### src/rtl/alu_ex_stage.sv
// Execute stage: operand forwarding, ALU and EX/MEM register; 1-cycle latency; stall holds, flush (wins over stall) loads a bubble.
// Optional ALU_OVF_EN adds ex_mem_ovf and a saturating ovf_count; overflow then suppresses reg_write.
module alu_ex_stage #(
  parameter int WIDTH      = 32,
  parameter int REG_ADDR_W = 5
) (
  input  logic                  clk,
  input  logic                  rst,
  input  logic                  stall,
  input  logic                  flush,
  input  logic                  in_valid,
  input  logic [2:0]            alu_control,
  input  logic [WIDTH-1:0]      rs_data,
  input  logic [WIDTH-1:0]      rt_data,
  input  logic [WIDTH-1:0]      imm,
  input  logic                  alu_src,
  input  logic [1:0]            fwd_a,
  input  logic [1:0]            fwd_b,
  input  logic [WIDTH-1:0]      ex_mem_fwd,
  input  logic [WIDTH-1:0]      mem_wb_fwd,
  input  logic [REG_ADDR_W-1:0] dest_in,
  input  logic                  reg_write_in,
  input  logic                  mem_read_in,
  input  logic                  mem_write_in,
  output logic                  ex_mem_valid,
  output logic [WIDTH-1:0]      ex_mem_result,
  output logic [WIDTH-1:0]      ex_mem_store,
  output logic [REG_ADDR_W-1:0] ex_mem_dest,
  output logic                  ex_mem_zero,
  output logic                  ex_mem_reg_write,
  output logic                  ex_mem_mem_read,
  output logic                  ex_mem_mem_write
`ifdef ALU_OVF_EN
  ,
  output logic                  ex_mem_ovf,
  output logic [7:0]            ovf_count
`endif
);

  localparam logic [2:0] OP_ADD = 3'b000;
  localparam logic [2:0] OP_SUB = 3'b001;
  localparam logic [2:0] OP_AND = 3'b010;
  localparam logic [2:0] OP_OR  = 3'b011;
  localparam logic [2:0] OP_NOT = 3'b100;

  localparam logic [1:0] FWD_EX_MEM = 2'b01;
  localparam logic [1:0] FWD_MEM_WB = 2'b10;

  typedef struct packed {
    logic                  valid;
    logic [WIDTH-1:0]      result;
    logic [WIDTH-1:0]      store;
    logic [REG_ADDR_W-1:0] dest;
    logic                  zero;
    logic                  reg_write;
    logic                  mem_read;
    logic                  mem_write;
  } ex_mem_t;

  logic [WIDTH-1:0] op_a;
  logic [WIDTH-1:0] rt_fwd;
  logic [WIDTH-1:0] op_b;
  logic [WIDTH-1:0] sum;
  logic [WIDTH-1:0] diff;
  logic [WIDTH-1:0] alu_result;
  logic             is_nop;
  logic             load_en;
  ex_mem_t          ex_mem_d;
  ex_mem_t          ex_mem_q;

  // Forwarding muxes; code 11 falls back to the register file like 00.
  always_comb begin
    op_a = rs_data;
    case (fwd_a)
      FWD_EX_MEM: op_a = ex_mem_fwd;
      FWD_MEM_WB: op_a = mem_wb_fwd;
      default:    op_a = rs_data;
    endcase
  end

  always_comb begin
    rt_fwd = rt_data;
    case (fwd_b)
      FWD_EX_MEM: rt_fwd = ex_mem_fwd;
      FWD_MEM_WB: rt_fwd = mem_wb_fwd;
      default:    rt_fwd = rt_data;
    endcase
  end

  assign op_b = alu_src ? imm : rt_fwd;
  assign sum  = op_a + op_b;
  assign diff = op_a - op_b;

  always_comb begin
    alu_result = '0;
    case (alu_control)
      OP_ADD:  alu_result = sum;
      OP_SUB:  alu_result = diff;
      OP_AND:  alu_result = op_a & op_b;
      OP_OR:   alu_result = op_a | op_b;
      OP_NOT:  alu_result = ~op_a;
      default: alu_result = '0;
    endcase
  end

  assign is_nop = (alu_control > OP_NOT);

`ifdef ALU_OVF_EN
  logic ovf;

  // Signed overflow: operands agree in sign (after negating B for sub) but the result does not.
  always_comb begin
    ovf = 1'b0;
    case (alu_control)
      OP_ADD:  ovf = (op_a[WIDTH-1] == op_b[WIDTH-1]) && (sum[WIDTH-1] != op_a[WIDTH-1]);
      OP_SUB:  ovf = (op_a[WIDTH-1] != op_b[WIDTH-1]) && (diff[WIDTH-1] != op_a[WIDTH-1]);
      default: ovf = 1'b0;
    endcase
  end
`endif

  always_comb begin
    ex_mem_d           = '0;
    ex_mem_d.valid     = 1'b1;
    ex_mem_d.result    = alu_result;
    ex_mem_d.store     = rt_fwd;
    ex_mem_d.dest      = dest_in;
    ex_mem_d.zero      = (alu_result == '0);
    ex_mem_d.reg_write = reg_write_in && !is_nop;
    ex_mem_d.mem_read  = mem_read_in && !is_nop;
    ex_mem_d.mem_write = mem_write_in && !is_nop;
`ifdef ALU_OVF_EN
    if (ovf) begin
      ex_mem_d.reg_write = 1'b0;
    end
`endif
  end

  // A real instruction is captured only when neither flushed nor stalled.
  assign load_en = !flush && !stall && in_valid;

  always_ff @(posedge clk or posedge rst) begin
    if (rst) begin
      ex_mem_q <= '0;
    end else if (flush) begin
      ex_mem_q <= '0;
    end else if (!stall) begin
      if (in_valid) begin
        ex_mem_q <= ex_mem_d;
      end else begin
        ex_mem_q <= '0;
      end
    end
  end

`ifdef ALU_OVF_EN
  logic ovf_q;

  always_ff @(posedge clk or posedge rst) begin
    if (rst) begin
      ovf_q <= 1'b0;
    end else if (flush) begin
      ovf_q <= 1'b0;
    end else if (!stall) begin
      ovf_q <= in_valid && ovf;
    end
  end

  always_ff @(posedge clk or posedge rst) begin
    if (rst) begin
      ovf_count <= 8'd0;
    end else if (load_en && ovf && (ovf_count != 8'hFF)) begin
      ovf_count <= ovf_count + 8'd1;
    end
  end

  assign ex_mem_ovf = ovf_q;
`endif

  assign ex_mem_valid     = ex_mem_q.valid;
  assign ex_mem_result    = ex_mem_q.result;
  assign ex_mem_store     = ex_mem_q.store;
  assign ex_mem_dest      = ex_mem_q.dest;
  assign ex_mem_zero      = ex_mem_q.zero;
  assign ex_mem_reg_write = ex_mem_q.reg_write;
  assign ex_mem_mem_read  = ex_mem_q.mem_read;
  assign ex_mem_mem_write = ex_mem_q.mem_write;

endmodule

### config.mk
export PLATFORM = ihp-sg13g2
export DESIGN_NAME = alu_ex_stage
export DESIGN_NICKNAME = d
export VERILOG_FILES = /design/src/rtl/alu_ex_stage.sv
export SDC_FILE = /design/constraint.sdc
export NUM_CORES = 1
export LEC_CHECK = 0
export ABC_CLOCK_PERIOD_IN_PS = 4500
export BUFFER_PORTS_ARGS = -buffer_cell sg13g2_buf_4
export CORE_MARGIN = 25
export CORE_UTILIZATION = 58
export DETAILED_ROUTE_END_ITERATION = 12
export PLACE_DENSITY = 0.94
export SLEW_MARGIN = 20
export SYNTH_ARGS = -nofsm -noshare
export SYNTH_HDL_FRONTEND = slang
export SYNTH_SLANG_ARGS = --single-unit
### constraint.sdc
create_clock -name clk -period 4.5 [get_ports clk]
set_input_delay 0.45 -clock clk [delete_from_list [all_inputs] [get_ports clk]]
set_output_delay 0.45 -clock clk [all_outputs]
set_load 0.005 [all_outputs]
==> metrics.txt, run 1 <==
status finished with violations; failing checks max-fanout violations; Clock Root Buffer buf_8; die width 224 um; CP top delay family compound AO/OA/AOI/OAI gates; Routed WL 51.5 mm; All-Layer GR Usage 0.131; Final Hold Viols 0; ANT nets after route 0; worst skew pair latency 0.30 ns; cts hold-fix bufs 0; GPL Wtd Cong 0.608; number of max-slew violations in the final report 0; sequential fraction of the synthesis area 0.207; power consumption 2.61 mW; Critical Path Start Type input pin; leading post-synthesis cells by cell area dfrbpq_1, mux2_1, o21ai_1; H-Tree Depth 4; number of global-route vias before repair 10,900; Crit path required time 4.66 ns; GRT Residual Overflow 0; Max Cap Violations 0; starting density of the core 0.595; via count 11,400; TNS Setup 0 ns; number of synthesized register bits 74; Metal3 routed WL 25.0 mm; RSZ-0062 raised after global routing no; fill count 1,294; total die area 50,100 um2; WS Path Type in -> reg; ys flop type dfrbpq_1; TAP cells 0; Top cell by count, worst path o21ai_1; count of input and output buffers 254; initial antenna violation count 0; syn avg cell area 12.6 um2; worst-path maximum fanout 8; Bufs on Longest Clock Path 2; path type of the worst min-delay path reg -> reg; Lkg Pwr 685 nW; CP Cell Sequence buf_4, buf_1, buf_1, buf_1, mux2_1, mux2_1, mux2_1, nor4_2, nand2_2, o21ai_1, xnor2_1, buf_2, o21ai_1, a22oi_1, a21o_2, a221oi_1, nor2_1, o21ai_1, xnor2_1, a221oi_1, nand4_1, nor4_2, nand3_1, o21ai_1; CP max stage delay 0.30 ns; max-fanout violation count 1; Commonest cells post-synth o21ai_1, mux2_1, nor2_1; DRC viols 0; CP Capture Type flip-flop; VDD IR max 3.95 mV; wire length per cell 30.8 um; register area 3630 um2; Detailed Place HPWL 43.8 mm; Syn Nets 1,568; hold slack 0.293 ns; Core Util, Final 0.731; drt first pass iters 5; pin count of the biggest net entering global routing 17; Clk pin slew, worst setup/hold paths 0.03 ns; Yosys top cell area share 0.207; Initial DRC Count 888; Placement Cell Area 20,700 um2; Inserted Clock Buffers 17; first-pass GRT wire length 76.8 mm; crit path max-delay cell type nor4_2; fraction of layout cells with a size suffix above 1 0.186; Clock Skew 0 ns; WP buf/inv 5; # IOs 255; PwrDens 121 nW/um2; die height 224 um; core box area 29,500 um2; routed wl Metal4 3.59 mm; Mapped Cells 1,387; CTS Sinks 74; n_diodes 0; slew of the pin with the lowest slew margin 0.585 ns; most frequent cell after synthesis o21ai_1; Period minus WS final 4.19 ns; multi-input logic area 12,000 um2; final worst-path cycle share 0.930; cell row count 45; post-DR vias/cell 6.82; Metal2 Wirelength 22.8 mm; TritonCTS clock tree done; post-route cell area 21,500 um2; area grow syn2layout 22.9%; Slew headroom 0.767; Setup Viol. Count Final 0; Yosys cell types 41; cell taking the most area after synthesis dfrbpq_1; fin nets 1,848; f_max 0.239 GHz; synthesized cell area 17,500 um2; critical path arrival 4.35 ns; Syn. warnings 1
## tightest hold or removal path, cell delays in order (launching register included)
cell	delay, ns
dfrbpq_1	0.18
nand2_1	0.04
nand2_1	0.04
## state kept, by name (all words and copies together) (netlist names)
register	flops
ex_mem_reg_write	1
ex_mem_valid	1
ex_mem_dest	5
ex_mem_store	32
ex_mem_mem_read	1
ex_mem_result	32
ex_mem_mem_write	1
ex_mem_zero	1
## cells by family after synthesis
group | Yosys count | share of synthesized area
AND/OR/NAND/NOR | 503 | 0.260
XOR/XNOR | 65 | 0.0538
buffers and inverters | 210 | 0.107
multiplexers | 136 | 0.141
flip-flops | 74 | 0.207
AO/OA/AOI/OAI | 399 | 0.232
## final cells by class
| class | instances | share of cell area |
|---|---|---|
| Clock inverter | 6 | 0.00152 |
| Inverter | 94 | 0.0239 |
| Multi-Input combinational cell | 1103 | 0.559 |
| Timing Repair Buffer | 377 | 0.213 |
| Sequential cell | 74 | 0.168 |
| Clock buffer | 17 | 0.0348 |
## metal layers
layer	up-vias	track usage	share of wire
Metal5	-	0	0.0018
Metal4	13	0.00429	0.070
Metal3	667	0.228	0.49
Metal2	5239	0.297	0.44
Metal1	5483	-	-
## metrics by stage
stage | std cells | worst slack [ns]
after detailed placement | 1646 | 0.0942
after floorplan | 1387 | 0.977
after global routing | 1671 | 0.103
after CTS | 1669 | 0.376
final | 1671 | 0.313
after global placement | 1646 | 0.345
## placed cells by master, fill, tap and decap left out, types with 17 or more instances in the layout
master / instances
a221oi_1: 23
nand2b_1: 69
nand2_1: 89
o21ai_1: 154
mux2_1: 133
nand4_1: 19
inv_1: 98
buf_4: 254
dfrbpq_1: 74
buf_1: 120
or2_1: 19
a22oi_1: 69
nor2b_1: 17
xnor2_1: 48
a21o_1: 35
nand3_1: 41
and2_1: 39
nor2_1: 110
a21oi_1: 106
nor3_1: 36
xor2_1: 17
## power by group
group / switching, mW / internal [mW] / total (mW)
Combinational: 0.488 / 0.398 / 0.887
Clock: 0.248 / 0.536 / 0.784
Sequential: 0.0119 / 0.928 / 0.940
Total: 0.748 / 1.86 / 2.61
## timing repair
action,in CTS,in global routing
setup buffers,0,2
resized for setup,0,0
setup endpoints to repair,0,1
hold endpoints to repair,0,0
## path summary, 6_finish.rpt
path                                endpoint  slack, ns              start  depth (start not counted)
min                        ex_mem_result[26]       0.29  ex_mem_result[26]                          2
max reg2reg                ex_mem_result[31]       4.03  ex_mem_result[31]                          2
max in group asynchronous   ex_mem_store[16]       3.21                rst                          5
max                              ex_mem_zero       0.31           fwd_b[1]                         24
min reg2reg                ex_mem_result[26]       0.29  ex_mem_result[26]                          2
min in group asynchronous   ex_mem_result[3]       0.43                rst                          2
No activity file was read; power rests on OpenSTA's default activity.
==> inputs of run 2 (changes only) <==
Settings changed: CELL_PAD_IN_SITES_DETAIL_PLACEMENT from default to 1, CELL_PAD_IN_SITES_GLOBAL_PLACEMENT from default to 2, CORE_UTILIZATION 58 to 34, PLACE_DENSITY 0.94 to 0.93, RECOVER_POWER from default to 25.
==> run 2 against run 1 <==
Effect of this change:
- the flow still finishes with violations (max-fanout violations)
- utilization decreased by 31 points
- maximum frequency increased by 0.94%
- total power increased by 0.99%
- worst hold slack got worse by 0.011 ns
- clock-buffer cell count unchanged
- combinational power increased by 1%
- sequential cell count unchanged
- via count decreased by 4.3%
- clock skew unchanged
- non-clock buffer count increased by 2
==> metrics.txt, run 2 (synthesis results as in run 1) <==
status finished with violations; failing checks max-fanout violations; # IOs 255; CP top delay family compound AO/OA/AOI/OAI gates; post-DR vias/cell 6.52; slew of the pin with the lowest slew margin 0.824 ns; TAP cells 0; leading cell type in the layout, fill and taps excluded buf_4; die width 277 um; wire length per cell 35.3 um; GRT Residual Overflow 0; initial antenna violation count 0; Clock Root Buffer buf_8; CP max stage delay 0.37 ns; TNS Setup 0 ns; fraction of layout cells with a size suffix above 1 0.173; cell row count 59; Crit path required time 4.67 ns; Final Hold Viols 0; Hold Crit Depth 2; Lkg Pwr 1790 nW; pin count of the biggest net entering global routing 17; Cells after DPL 1,647; die height 277 um; number of global-route vias before repair 11,600; crit path from fwd_b[1]; cts hold-fix bufs 0; DRC viols 0; total die area 76,800 um2; Slew headroom 0.671; TritonCTS clock tree done; worst r2r dst ex_mem_result[12]; Routed WL 59.1 mm; path type of the worst min-delay path reg -> reg; Bufs on Longest Clock Path 2; All-Layer GR Usage 0.0996; Initial DRC Count 513; fill count 3,720; Clk pin slew, worst setup/hold paths 0.03 ns; core box area 50,500 um2; WS Path Type in -> reg; CP Capture Type flip-flop; WP buf/inv 6; Reg2Reg Depth 2; final worst-path cycle share 0.922; worst skew pair latency 0.30 ns; Detailed Place HPWL 51.0 mm; commonest non-fill, non-tap cells in the layout buf_4, o21ai_1, mux2_1; Hold Path Origin ex_mem_result[26]; Clock Skew 0 ns; Hold Crit Endpoint ex_mem_result[26]; CTS Sinks 74; setup slack, reg-to-reg 4.02 ns; Max Cap Violations 0; ANT nets after route 0; count of input and output buffers 254; Critical Path Start Type input pin; VDD IR max 2.12 mV; Setup Viol. Count Final 0; area grow syn2layout 22.6%; n_diodes 0; Core Util, Final 0.425; first-pass GRT wire length 87.5 mm; f_max 0.241 GHz; max-fanout violation count 1; PwrDens 123 nW/um2; post-CTS resize count 0; non-filler cells in the finished layout 1,673; worst-path maximum fanout 8; H-Tree Depth 4; crit path max-delay cell type a221oi_1; Inserted Clock Buffers 17; drt first pass iters 4; number of max-slew violations in the final report 0; via count 10,900; starting density of the core 0.347; GPL Wtd Cong 0.602; R2R Path Start ex_mem_result[12]; Period minus WS final 4.15 ns; critical path arrival 4.31 ns; fin nets 1,850; RSZ-0062 raised after global routing no
## run 2: through the flow
step           setup slack [ns]  instance area (um2)  power (mW)  hold WS (ns)
2_1_floorplan             0.977                17500        1.55         0.270
3_3_place_gp              0.281                20800        1.81         0.278
3_5_place_dp             0.0495                20800        1.84         0.282
4_1_cts                   0.375                21500        2.64         0.292
5_1_grt                   0.117                21500        2.76         0.301
6_report                  0.352                21500        2.64         0.282
## run 2: layout make-up
cell class / count / area (um2) / share of cell area
clock inverter: 6 / 32.7 / 0.00152
timing repair buffer: 379 / 4550 / 0.211
clock buffer: 17 / 749 / 0.0349
sequential: 74 / 3630 / 0.169
inverter: 94 / 515 / 0.0240
multi-input combinational: 1103 / 12000 / 0.560
## run 2: what timing repair did
action / CTS / global route
endpoints found under the setup margin: 0 / 1
setup buffers: 0 / 3
endpoints found under the hold margin: 0 / 0
## run 2: layer usage
metal / routed length [um] / up-vias / track usage
Metal1: - / 5475 / -
Metal4: 1390 / 4 / 0.00234
Metal5: 47 / - / 0
Metal2: 29000 / 5214 / 0.228
Metal3: 28600 / 217 / 0.173
## run 2: worst max-delay path by stage
stage                  end  slack (ns)  cells past startpoint
5_1_grt        ex_mem_zero        0.12                     24
6_report       ex_mem_zero        0.35                     25
4_1_cts        ex_mem_zero        0.38                     22
3_5_place_dp   ex_mem_zero        0.05                     22
2_1_floorplan  ex_mem_zero        0.98                     23
3_3_place_gp   ex_mem_zero        0.28                     24
## run 2: report_power, final
| part | switching, mW | internal, mW | total (mW) |
|---|---|---|---|
| combinational | 0.503 | 0.395 | 0.899 |
| sequential | 0.0111 | 0.928 | 0.939 |
| clock | 0.262 | 0.536 | 0.799 |
| total | 0.776 | 1.86 | 2.64 |
## run 2: tightest hold or removal path, cell delays in order (launching register included)
cell and delay (ns):
dfrbpq_1 0.17, nand2_1 0.03, nand2_1 0.04
==> inputs of run 3 (changes only) <==
Settings changed: CORE_MARGIN 25 to 20.
==> run 3 against run 2 <==
Effect of this change:
- the flow still finishes with violations (max-fanout violations)
- largest cell class unchanged
- clock-buffer cell count is the same
- largest power group unchanged
- sequential share of layout area is essentially flat
- die area shrank 7.1%
- design area is essentially flat
==> metrics.txt, run 3 (synthesis results as in run 1) <==
total die area 71,300 um2; VDD IR max 4.31 mV; Hold Path Origin ex_mem_result[23]; cell row count 59; failing checks max-fanout violations; post-DR vias/cell 6.53; area grow syn2layout 22.7%; register area 3630 um2; Critical Path Start Type input pin; CP max stage delay 0.25 ns; number of max-slew violations in the final report 0; Lkg Pwr 1790 nW; Setup Viol. Count Final 0; TAP cells 0; core box area 50,500 um2; number of global-route vias before repair 11,500; multi-input logic area 12,000 um2; first-pass GRT wire length 86.1 mm; Initial DRC Count 518; die height 267 um; slew of the pin with the lowest slew margin 0.517 ns; hold slack 0.284 ns; die width 267 um; ANT nets after route 0; WP buf/inv 5; worst-path maximum fanout 8; Slew headroom 0.794; GRT Residual Overflow 0; drt first pass iters 4; RSZ-0062 raised after global routing no; H-Tree Depth 4; Clk pin slew, worst setup/hold paths 0.03 ns; status finished with violations; cts hold-fix bufs 0; worst skew pair latency 0.30 ns; pre-CTS WS 0.204 ns; CP Cell Sequence buf_4, buf_2, buf_1, mux2_1, nor3_1, or3_2, and4_1, buf_1, buf_1, a21oi_1, xnor2_1, and2_1, nor4_1, a22oi_1, a21oi_1, o21ai_1, a21o_2, o21ai_1, xnor2_1, a221oi_1, nand4_1, nor4_2, nand3_1, o21ai_1; GPL Wtd Cong 0.613; DR top layer Metal5; Period minus WS final 4.09 ns; Post-CTS Repair Setup Buffers 0; n_diodes 0; CP top delay family compound AO/OA/AOI/OAI gates; setup slack, reg-to-reg 4.02 ns; Setup WS post-layout 0.413 ns; f_max 0.245 GHz; initial antenna violation count 0; leading cell type in the layout, fill and taps excluded buf_4; PwrDens 122 nW/um2; worst r2r dst ex_mem_result[12]; starting density of the core 0.347; commonest non-fill, non-tap cells in the layout buf_4, o21ai_1, mux2_1; Clock Root Buffer buf_8; CP Capture Type flip-flop; wire length per cell 34.4 um; DRC viols 0; Max Cap Violations 0; Detailed Place HPWL 49.8 mm; Placement Cell Area 20,800 um2; fin nets 1,852; Bufs on Longest Clock Path 2; CTS Sinks 74; Routed WL 57.6 mm; WS Path Type in -> reg; count of input and output buffers 254; fraction of layout cells with a size suffix above 1 0.173; max-fanout violation count 1; post-route cell area 21,500 um2; Hold Crit Depth 2; TritonCTS clock tree done; fill count 3,721; pin count of the biggest net entering global routing 17; TNS Setup 0 ns; routed wl Metal4 1.26 mm; Hold Crit Endpoint ex_mem_result[23]; # IOs 255; Clock Skew 0 ns; final worst-path cycle share 0.908; Crit path required time 4.66 ns; Metal2 Wirelength 28.5 mm; crit path max-delay cell type a221oi_1; via count 10,900; R2R Path Start ex_mem_result[12]; critical path arrival 4.25 ns; Reg2Reg Depth 2; Metal3 routed WL 27.9 mm; All-Layer GR Usage 0.104; post-CTS resize count 0; path type of the worst min-delay path reg -> reg; Final Hold Viols 0; Inserted Clock Buffers 17
run 3: cell types whose count changed in the layout (fill, tap and decap cells not counted):
| cell | change |
|---|---|
| buf_2 | +2 |
| dlygate4sd2_1 | +2 |
| buf_4 | -3 |
| buf_1 | +1 |
run 3: worst max-delay path by stage:
stage,slack (ns),to,cells after the start,startpoint
after CTS,0.48,ex_mem_zero,24,fwd_b[1]
after floorplan,0.98,ex_mem_zero,23,fwd_b[1]
final,0.41,ex_mem_zero,24,fwd_b[1]
after global placement,0.36,ex_mem_zero,24,fwd_b[1]
after detailed placement,0.20,ex_mem_zero,24,fwd_b[1]
after global routing,0.09,ex_mem_zero,22,fwd_b[1]
run 3: worst reg2reg max path, stage delays in order (launching register included):
cell      delay (ns)
dfrbpq_1        0.19
and2_1          0.08
a21o_1          0.10
run 3: power breakdown:
| part | internal, mW | switching (mW) | total, mW |
|---|---|---|---|
| registers | 0.928 | 0.0115 | 0.940 |
| logic | 0.396 | 0.503 | 0.899 |
| clock network | 0.536 | 0.258 | 0.795 |
| total | 1.86 | 0.773 | 2.63 |
run 3: layer usage:
metal,track usage,vias up
Metal5,0,-
Metal2,0.244,5242
Metal4,0.000421,3
Metal1,-,5486
Metal3,0.180,200
run 3: metrics by stage:
step                 util  std cells  power, mW
finish              0.426       1675       2.63
global route        0.426       1675       2.76
CTS                 0.427       1675       2.64
detailed placement  0.412       1652       1.84
global placement    0.412       1652       1.81
floorplan               -       1387       1.55
run 3: area by class of cell:
type                    count  area share
multi-input cells        1103       0.559
repair buffers            381       0.212
flip-flops and latches     74       0.169
clock buffers              17      0.0348
inverters                  94      0.0240
clock inverters             6     0.00152
